**src/rtl/cafeteira_programavel_pkg.sv**
```systemverilog
// maquina_pkg: shared definitions for the programmable coffee machine.
// Holds the 4-bit state codes, the state enum built on them, and the
// default parameter values. Sequence monitors and benches import it too.
package maquina_pkg;

  localparam int STATE_W          = 4;
  localparam int DEF_STEP_CYCLES  = 4;
  localparam int DEF_FILL_TIMEOUT = 16;
  localparam int DEF_CUPS_W       = 3;

  localparam logic [STATE_W-1:0] ST_IDLE              = 4'd1;
  localparam logic [STATE_W-1:0] ST_LIGAR_MAQUINA     = 4'd2;
  localparam logic [STATE_W-1:0] ST_VERIFICAR_AGUA    = 4'd3;
  localparam logic [STATE_W-1:0] ST_ENCHER_RESERV     = 4'd4;
  localparam logic [STATE_W-1:0] ST_MOER_CAFE         = 4'd5;
  localparam logic [STATE_W-1:0] ST_COLOCAR_NO_FILTRO = 4'd6;
  localparam logic [STATE_W-1:0] ST_PASSAR_AGITADOR   = 4'd7;
  localparam logic [STATE_W-1:0] ST_TAMPEAR           = 4'd8;
  localparam logic [STATE_W-1:0] ST_REALIZAR_EXTRACAO = 4'd9;
  localparam logic [STATE_W-1:0] ST_ERRO              = 4'd10;

  typedef enum logic [STATE_W-1:0] {
    S_IDLE     = ST_IDLE,
    S_LIGAR    = ST_LIGAR_MAQUINA,
    S_VERIF    = ST_VERIFICAR_AGUA,
    S_ENCHER   = ST_ENCHER_RESERV,
    S_MOER     = ST_MOER_CAFE,
    S_FILTRO   = ST_COLOCAR_NO_FILTRO,
    S_AGITADOR = ST_PASSAR_AGITADOR,
    S_TAMPEAR  = ST_TAMPEAR,
    S_EXTRACAO = ST_REALIZAR_EXTRACAO,
    S_ERRO     = ST_ERRO
  } state_t;

endpackage

```
**src/rtl/cafeteira_programavel_step_timer.sv**
```systemverilog
// step_timer: cycle counter shared by the dwell and fill-timeout compares.
// Ports:
//   clk, rst : clock and synchronous active-high reset
//   clr      : synchronous clear (wins over en)
//   en       : count enable
//   limit    : terminal value; tc is high while the count equals it
//   tc       : terminal-count flag, decoded from the registered count
module step_timer #(
  parameter int W = 4
) (
  input  logic         clk,
  input  logic         rst,
  input  logic         clr,
  input  logic         en,
  input  logic [W-1:0] limit,
  output logic         tc
);

  logic [W-1:0] count_r;

  // Counter register: clear on state change, otherwise count while enabled.
  always_ff @(posedge clk) begin
    if (rst) begin
      count_r <= {W{1'b0}};
    end else if (clr) begin
      count_r <= {W{1'b0}};
    end else if (en) begin
      count_r <= count_r + W'(1);
    end else begin
      count_r <= count_r;
    end
  end

  assign tc = (count_r == limit);

endmodule

```
**src/rtl/cafeteira_programavel.sv**
```systemverilog
// cafeteira_programavel: multi-cup brewing sequencer with programmable
// per-step dwell, water-level check with fill timeout, error and abort.
// Ports:
//   clk, rst  : clock and synchronous active-high reset
//   start     : begin a batch (IDLE only, cups must be non-zero)
//   cups      : cups requested, latched on an accepted start
//   agua_ok   : reservoir level sufficient
//   abort     : cancel the batch / leave ERRO
//   state     : current 4-bit state code
//   busy      : state != IDLE
//   done      : one-cycle pulse on normal batch completion
//   erro      : state == ERRO
//   cups_done : cups completed in the current or last batch
module cafeteira_programavel
  import maquina_pkg::*;
#(
  parameter int STEP_CYCLES  = DEF_STEP_CYCLES,
  parameter int FILL_TIMEOUT = DEF_FILL_TIMEOUT,
  parameter int CUPS_W       = DEF_CUPS_W
) (
  input  logic                clk,
  input  logic                rst,
  input  logic                start,
  input  logic [CUPS_W-1:0]   cups,
  input  logic                agua_ok,
  input  logic                abort,
  output logic [STATE_W-1:0]  state,
  output logic                busy,
  output logic                done,
  output logic                erro,
  output logic [CUPS_W-1:0]   cups_done
);

  localparam int MAX_CYC = (STEP_CYCLES > FILL_TIMEOUT) ? STEP_CYCLES : FILL_TIMEOUT;
  localparam int TW      = $clog2(MAX_CYC + 1);
  // tc fires in the last cycle of a dwell, so the compare value is N-1.
  localparam logic [TW-1:0] STEP_LIM = TW'(STEP_CYCLES - 1);
  localparam logic [TW-1:0] FILL_LIM = TW'(FILL_TIMEOUT - 1);

  state_t              state_r;
  state_t              state_next_s;
  logic [CUPS_W-1:0]   target_r;
  logic [CUPS_W-1:0]   cups_done_r;
  logic [CUPS_W-1:0]   cups_inc_s;
  logic                done_r;
  logic                tc_s;
  logic                timer_en_s;
  logic                timer_clr_s;
  logic [TW-1:0]       limit_s;
  logic                accept_s;
  logic                finish_s;

  assign accept_s    = (state_r == S_IDLE) && start && (cups != {CUPS_W{1'b0}});
  // Abort wins over the extraction finishing on the same edge.
  assign finish_s    = (state_r == S_EXTRACAO) && tc_s && !abort;
  assign timer_clr_s = (state_next_s != state_r);
  assign limit_s     = (state_r == S_ENCHER) ? FILL_LIM : STEP_LIM;

  // Saturating increment of the completed-cup counter.
  always_comb begin
    cups_inc_s = cups_done_r;
    if (cups_done_r == {CUPS_W{1'b1}}) begin
      cups_inc_s = cups_done_r;
    end else begin
      cups_inc_s = cups_done_r + CUPS_W'(1);
    end
  end

  // Timer runs only in states that dwell or wait for water.
  always_comb begin
    timer_en_s = 1'b0;
    case (state_r)
      S_ENCHER, S_MOER, S_FILTRO, S_AGITADOR, S_TAMPEAR, S_EXTRACAO: timer_en_s = 1'b1;
      default: timer_en_s = 1'b0;
    endcase
  end

  // Next-state logic; abort outside IDLE overrides every normal transition.
  always_comb begin
    state_next_s = state_r;
    if (abort && (state_r != S_IDLE)) begin
      state_next_s = S_IDLE;
    end else begin
      case (state_r)
        S_IDLE:     state_next_s = accept_s ? S_LIGAR : S_IDLE;
        S_LIGAR:    state_next_s = S_VERIF;
        S_VERIF:    state_next_s = agua_ok ? S_MOER : S_ENCHER;
        S_ENCHER: begin
          if (agua_ok) begin
            state_next_s = S_VERIF;
          end else if (tc_s) begin
            state_next_s = S_ERRO;
          end else begin
            state_next_s = S_ENCHER;
          end
        end
        S_MOER:     state_next_s = tc_s ? S_FILTRO   : S_MOER;
        S_FILTRO:   state_next_s = tc_s ? S_AGITADOR : S_FILTRO;
        S_AGITADOR: state_next_s = tc_s ? S_TAMPEAR  : S_AGITADOR;
        S_TAMPEAR:  state_next_s = tc_s ? S_EXTRACAO : S_TAMPEAR;
        S_EXTRACAO: begin
          if (!tc_s) begin
            state_next_s = S_EXTRACAO;
          end else if (cups_inc_s < target_r) begin
            state_next_s = S_VERIF;
          end else begin
            state_next_s = S_IDLE;
          end
        end
        S_ERRO:     state_next_s = S_ERRO;
        default:    state_next_s = S_IDLE;
      endcase
    end
  end

  // FSM state, batch registers and the registered done pulse.
  always_ff @(posedge clk) begin
    if (rst) begin
      state_r     <= S_IDLE;
      target_r    <= {CUPS_W{1'b0}};
      cups_done_r <= {CUPS_W{1'b0}};
      done_r      <= 1'b0;
    end else begin
      state_r <= state_next_s;
      done_r  <= finish_s && !(cups_inc_s < target_r);
      if (accept_s) begin
        target_r    <= cups;
        cups_done_r <= {CUPS_W{1'b0}};
      end else if (finish_s) begin
        target_r    <= target_r;
        cups_done_r <= cups_inc_s;
      end else begin
        target_r    <= target_r;
        cups_done_r <= cups_done_r;
      end
    end
  end

  step_timer #(.W(TW)) u_timer (
    .clk   (clk),
    .rst   (rst),
    .clr   (timer_clr_s),
    .en    (timer_en_s),
    .limit (limit_s),
    .tc    (tc_s)
  );

  assign state     = state_r;
  assign busy      = (state_r != S_IDLE);
  assign erro      = (state_r == S_ERRO);
  assign done      = done_r;
  assign cups_done = cups_done_r;

endmodule

```
**config.mk**
```make
export PLATFORM = ihp-sg13g2
export DESIGN_NAME = cafeteira_programavel
export DESIGN_NICKNAME = d
export VERILOG_FILES = /design/src/rtl/cafeteira_programavel_pkg.sv /design/src/rtl/cafeteira_programavel_step_timer.sv /design/src/rtl/cafeteira_programavel.sv
export SDC_FILE = /design/constraint.sdc
export NUM_CORES = 1
export LEC_CHECK = 0
export BUFFER_PORTS_ARGS = -buffer_cell sg13g2_buf_2
export CAP_MARGIN = 20
export CORE_UTILIZATION = 50
export CTS_CLUSTER_SIZE = 5
export DETAILED_ROUTE_END_ITERATION = 10
export PLACE_DENSITY = 0.76
export SLEW_MARGIN = 15
export SYNTH_ARGS = -nofsm -noshare
export SYNTH_HDL_FRONTEND = slang
export SYNTH_HIERARCHICAL = 1
export SYNTH_SLANG_ARGS = --single-unit
```
**constraint.sdc**
```tcl
create_clock -name clk -period 5.45 [get_ports clk]
set_input_delay 0.545 -clock clk [delete_from_list [all_inputs] [get_ports clk]]
set_output_delay 0.545 -clock clk [all_outputs]
set_load 0.05 [all_outputs]
```
==> results by group, run 1 <==
Yosys
  • Avg Inst Size Synth: 14.5 um^2
  • Primary FF master, synth: dfrbpq_1
  • Unique masters post-synth: 33
  • FF+latch count, synth: 16
  • Mapped Cells: 144
  • Share of the yosys chip area belonging to registers: 0.375
  • Synth warnings: 4
  • Mapped cell area: 0.00209 mm^2

Timing
  • Period utilisation layout: 0.388
  • Post-route setup TNS: 0 ps
  • Slew Viols, Final: 0
  • Hold Violations, Final: 0
  • Max-slew headroom: 0.913
  • RSZ-0062 raised after global routing: no
  • Clk_skew: 5.01 ps
  • Max-fanout violation count: 0
  • # setup viols final: 0
  • Slew @ Worst Pin: 218 ps
  • Maximum clock frequency: 0.473 GHz
  • Final Critical Period: 2110 ps

Die
  • IO Pins: 18
  • Die width: 99.6 um
  • Die ar.: 0.00993 mm^2
  • # Taps: 0
  • Die height: 99.6 um
  • Row count: 16
  • Initial core utilization: 0.537
  • Total core area: 0.00389 mm^2

Setup path
  • CP endpoint kind: register
  • Crit Path Max Fanout: 8
  • WP data arrival: 2170 ps
  • Crit Path Class: register to register
  • CP Launch Type: register
  • CP required: 5500 ps

Placed design
  • GP Congestion: 0.452
  • Port bufs: 17
  • Placed cell areas: 0.00229 mm^2
  • HPWL after DPL: 2950 um

Run status
  • Run status: completed

Hold path
  • HP Class: register to register

Drt
  • Metal4 WL post-DR: 219 um
  • Routed length on Metal3: 1600 um
  • Starting DRC count in detailed routing: 138
  • # DRC: 0
  • Drt first pass iters: 4
  • Wire per inst: 20.4 um
  • Wire length on Metal2: 1860 um
  • Total Wirelength: 3680 um
  • Vias/cell: 5.74
  • Uppermost layer routed: Metal4
  • Via count: 1033
  • Post-DRT Antenna Nets: 0

Run
  • Max-cap violations: 0

Power and ir drop
  • VDD IR max: 0.805 mV
  • Pwr Total: 296 uW
  • PD cells: 127 mW/mm^2
  • P_leak: 105 nW

Finish
  • Share of post-route cells with drive strength above 1: 0.156
  • Most frequent cells in the layout: 22 x buf_2, 18 x tiehi, 16 x dfrbpq_1
  • Post-Layout Inst Area: 0.00234 mm^2
  • Fillers: 220
  • P&R area growth vs syn: 12.0%
  • Ant diodes: 0
  • Commonest non-fill, non-tap cell in the layout: buf_2
  • # nets final: 190

Clocking
  • Reg clk slew, reported paths: 50 ps
  • Root buffer cell: buf_2
  • Number of gates resized after cts: 0
  • TritonCTS Buffers: 5
  • Hold_buf cts: 0
  • CTS tree: built
  • Num Clock Sinks: 16
  • H-tree levels: 2
  • Worst-skew pair later-pin latency: 180 ps
  • # Post-CTS Setup Buffers: 0
  • Deepest clock path buffer count: 2

Global routing
  • Largest net degree at the start of global routing: 9
  • Initial antenna violation count: 0
  • Vias in the first global route: 979
  • Grt ovf: 0
  • GRT Overall Usage: 0.0545
  • First-pass GRT wire length: 5760 um
routing by layer:
layer	vias to the layer above	global-route usage
Metal5	-	0
Metal4	0	0
Metal3	34	0.0821
Metal2	452	0.143
Metal1	547	-
path summary, 6_finish.rpt:
kind	from	endpoint	slack (ps)	depth (start not counted)
max	state[2]	u_timer/count_r[4]	3340	13
min	state[3]	state[2]	340	1
max reg2reg	state[2]	u_timer/count_r[4]	3340	13
min reg2reg	state[3]	state[2]	340	1
power breakdown:
group	internal, mW	switching [mW]
Combinational	0.0359	0.0459
Sequential	0.166	0.00497
Clock	0.0181	0.0251
synthesized netlist by cell type, types with 3 or more instances:
| master | instances | share of area |
|---|---|---|
| xor2_1 | 6 | 0.042 |
| nand2_1 | 6 | 0.021 |
| o21ai_1 | 5 | 0.022 |
| nand2b_1 | 8 | 0.035 |
| dfrbpq_1 | 16 | 0.38 |
| nand3_1 | 7 | 0.030 |
| xnor2_1 | 5 | 0.035 |
| inv_1 | 8 | 0.021 |
| and2_1 | 4 | 0.017 |
| a22oi_1 | 4 | 0.021 |
| nor3_1 | 8 | 0.035 |
| a21oi_1 | 13 | 0.056 |
| mux2_2 | 3 | 0.029 |
| or2_1 | 4 | 0.017 |
| or3_1 | 3 | 0.018 |
| nor2b_1 | 11 | 0.048 |
| nor2_1 | 10 | 0.035 |
state kept, by name, summed over array words and instances, names as in the netlist:
register         flops
cups_done            3
done                 1
state                4
target_r             3
u_timer/count_r      5
final cells by class:
cell class	count	area (um^2)	area share
flip-flops and latches	16	784	0.335
inverters	8	43.5	0.0186
repair buffers	22	191	0.0815
tie cells	19	138	0.0590
clock buffers	5	45.4	0.0194
multi-input cells	110	1140	0.486
critical path, cell delays in order (launching register included):
cell	delay, ps
dfrbpq_1	220
nor2b_1	210
and2_1	160
xor2_1	70
nor3_1	210
buf_1	210
xor2_1	100
a22oi_1	120
nand3_1	110
a21oi_1	110
a22oi_1	90
or3_1	150
or2_1	150
a21oi_1	90
stage by stage:
| step | worst slack (ps) | utilization | std cells | hold slack [ps] |
|---|---|---|---|---|
| floorplan | 3490 | - | 160 | 297 |
| global route | 3090 | 0.601 | 180 | 374 |
| global placement | 3440 | 0.590 | 175 | 308 |
| CTS | 3370 | 0.601 | 180 | 341 |
| finish | 3340 | 0.601 | 180 | 338 |
| detailed placement | 3390 | 0.590 | 175 | 319 |
kinds of logic (layout without fill, tap and decap cells):
logic type / count (synthesis) / count (layout) / synth area share
DFF: 16 / 16 / 0.375
other: 3 / 19 / 0.0104
buffers and inverters: 15 / 35 / 0.0695
muxes: 5 / 5 / 0.0461
xor gates and xnor gates: 11 / 11 / 0.0765
and+or+nand+nor: 69 / 69 / 0.304
AOI/OAI and AO/OA: 25 / 25 / 0.118
No activity file was read; power rests on OpenSTA's default activity.
==> run 2: changes to the inputs <==
ABC_AREA = 1   (was unset)
PLACE_DENSITY = 0.79   (was 0.76)
clock period = 1.9 ns   (was 5.45 ns; I/O delays follow)
==> results by group, run 2 <==
Yosys
  • Primary FF master, synth: dfrbpq_1
  • Area leader, netlist: dfrbpq_1
  • Mapped cell area: 0.00207 mm^2
  • Unique masters post-synth: 21
  • Share of the yosys chip area belonging to registers: 0.379
  • Synth warnings: 4
  • Post-synth top cells: 44 x nand2_1, 22 x inv_1, 20 x nor2_1
  • Synth area leaders: dfrbpq_1 38%, nand2_1 15%, nor2_1 7.0%
  • Post-synth top area share: 0.379
  • Count leader, synth: nand2_1
  • FF+latch count, synth: 16
  • Avg Inst Size Synth: 12.0 um^2
  • Mapped Cells: 172

Global routing
  • Largest net degree at the start of global routing: 9
  • GRT Overall Usage: 0.0614
  • Vias in the first global route: 1161
  • Grt ovf: 0
  • First-pass GRT wire length: 6480 um
  • Initial antenna violation count: 0

Power and ir drop
  • VDD IR max: 3.80 mV
  • PD cells: 478 mW/mm^2
  • P_leak: 84.1 nW

Setup path
  • CP required: 1980 ps
  • Top delay family on crit path: simple AND/OR/NAND/NOR gates
  • Crit path cell chain: inv_4 > nor2_2 > nand2_2 > inv_2 > xnor2_1 > nand3_1 > nor2_2 > inv_2 > nand2_2 > nand2_2 > nand2_2 > nand3_1 > nor2_2 > nand3_1 > nand2_2 > nand2_2 > nor2b_2 > nand2_2 > nor2_2 > buf_1 > nand2_2 > nor2b_2
  • WP data arrival: 1900 ps
  • Reg2reg end: u_timer/count_r[4]
  • Reg-to-reg slack, setup: 80 ps
  • WP depth: 22
  • CP max-delay cell: dfrbpq_2
  • CP bufs+invs: 4
  • Critical R2R Launch: state[2]
  • Crit Path Class: register to register
  • Most common cell on crit path: nand2_2
  • Critical path's largest stage delay: 220 ps
  • Reg2Reg Depth: 22
  • Crit Path Max Fanout: 4
  • CP endpoint kind: register
  • CP Launch Type: register

Drt
  • Post-DRT Antenna Nets: 0
  • Total Wirelength: 4170 um
  • Vias/cell: 5.26
  • Starting DRC count in detailed routing: 149
  • Wire per inst: 17.7 um
  • Via count: 1235
  • # DRC: 0
  • Drt first pass iters: 4

Placed design
  • Placed cell areas: 0.00240 mm^2
  • Port bufs: 17
  • HPWL after DPL: 3060 um
  • Placed Cells: 212
  • GP Congestion: 0.455

Timing
  • Post-route setup TNS: 0 ps
  • Slew @ Worst Pin: 184 ps
  • Maximum clock frequency: 0.551 GHz
  • Final Critical Period: 1820 ps
  • # setup viols final: 0
  • Max-fanout violation count: 0
  • Max-slew headroom: 0.927
  • Clk_skew: 9.61 ps
  • RSZ-0062 raised after global routing: yes
  • Hold Violations, Final: 0
  • Slew Viols, Final: 0
  • Minimum hold slack: 152 ps
  • Period utilisation layout: 0.955

Die
  • Row count: 16
  • Total core area: 0.00386 mm^2
  • IO Pins: 18
  • Initial core utilization: 0.535
  • Die height: 99.3 um
  • # Taps: 0
  • Die width: 99.3 um
  • Die ar.: 0.00986 mm^2

Finish
  • Share of post-route cells with drive strength above 1: 0.234
  • Register Area: 787 um^2
  • Most frequent cells in the layout: 36 x nand2_1, 24 x buf_1, 22 x buf_2
  • Multi-input logic area: 0.00119 mm^2
  • Largest Register: u_timer/count_r
  • # nets final: 242
  • Ant diodes: 0
  • Fillers: 216
  • Final non-filler cell total: 235
  • Commonest non-fill, non-tap cell in the layout: nand2_1
  • Number of flip-flops in the largest register: 5
  • Post-Layout Inst Area: 0.00264 mm^2
  • P&R area growth vs syn: 27.6%

Clocking
  • CTS tree: built
  • Worst-skew pair later-pin latency: 190 ps
  • Hold_buf cts: 0
  • Reg clk slew, reported paths: 60 ps
  • Root buffer cell: buf_2
  • H-tree levels: 2
  • Deepest clock path buffer count: 2
  • TritonCTS Buffers: 5
  • Num Clock Sinks: 16

Run status
  • Run status: completed

Hold path
  • Hold Path Stages: 2
  • HP Class: primary input to register
  • Hold EP: state[3]
  • Hold_sp: rst

Run
  • Max-cap violations: 0
-- run 2: routing by layer --
| metal | up-vias | GRT usage | routed length [um] |
|---|---|---|---|
| Metal5 | - | 0 | 0 |
| Metal4 | 0 | 0.00152 | 242 |
| Metal3 | 53 | 0.0893 | 1690 |
| Metal2 | 530 | 0.165 | 2230 |
| Metal1 | 652 | - | - |
-- run 2: worst max-delay path by stage --
stage                         from                  to
after floorplan           state[2]  u_timer/count_r[1]
after global routing      state[2]  u_timer/count_r[4]
after detailed placement  state[2]  u_timer/count_r[1]
after global placement    state[2]  u_timer/count_r[1]
final                     state[2]  u_timer/count_r[4]
after CTS                 state[2]  u_timer/count_r[1]
-- run 2: final cells by class --
class / count / share of cell area
Multi-Input combinational cell: 130 / 0.451
Inverter: 23 / 0.0537
Timing Repair Buffer: 38 / 0.116
Sequential cell: 16 / 0.299
Tie cell: 20 / 0.0551
Clock buffer: 8 / 0.0255
-- run 2: worst reg2reg max path, delay by kind of cell (launching register included) --
family / cells / stage delay [ps]
XOR/XNOR: 1 / 80
flip-flops: 1 / 220
AND/OR/NAND/NOR: 17 / 1160
buffers and inverters: 4 / 230
-- run 2: cells by family (layout without fill, tap and decap cells) --
group,Yosys count,in the layout,share of synthesized area
flip-flops,16,16,0.379
other,3,20,0.0105
buffers and inverters,23,69,0.0632
AO/OA/AOI/OAI,20,20,0.0896
AND/OR/NAND/NOR,104,104,0.415
XOR/XNOR,6,6,0.0421
-- run 2: what timing repair did --
item,4_1_cts,5_1_grt
gates resized for setup,0,18
pin swaps,1,10
setup endpoints to repair,2,5
setup buffers,1,14
-- run 2: metrics by stage --
stage	utilization	power, mW	worst slack [ps]
finish	0.683	1.26	84.8
CTS	0.640	1.16	1.09
detailed placement	0.621	0.998	-5.59
global placement	0.621	0.985	49.7
floorplan	-	0.876	16.6
global route	0.683	1.35	-86.2
-- run 2: power by group --
group          switching [mW]  internal [mW]
clock                  0.0842         0.0698
combinational           0.378          0.200
sequential             0.0184          0.511
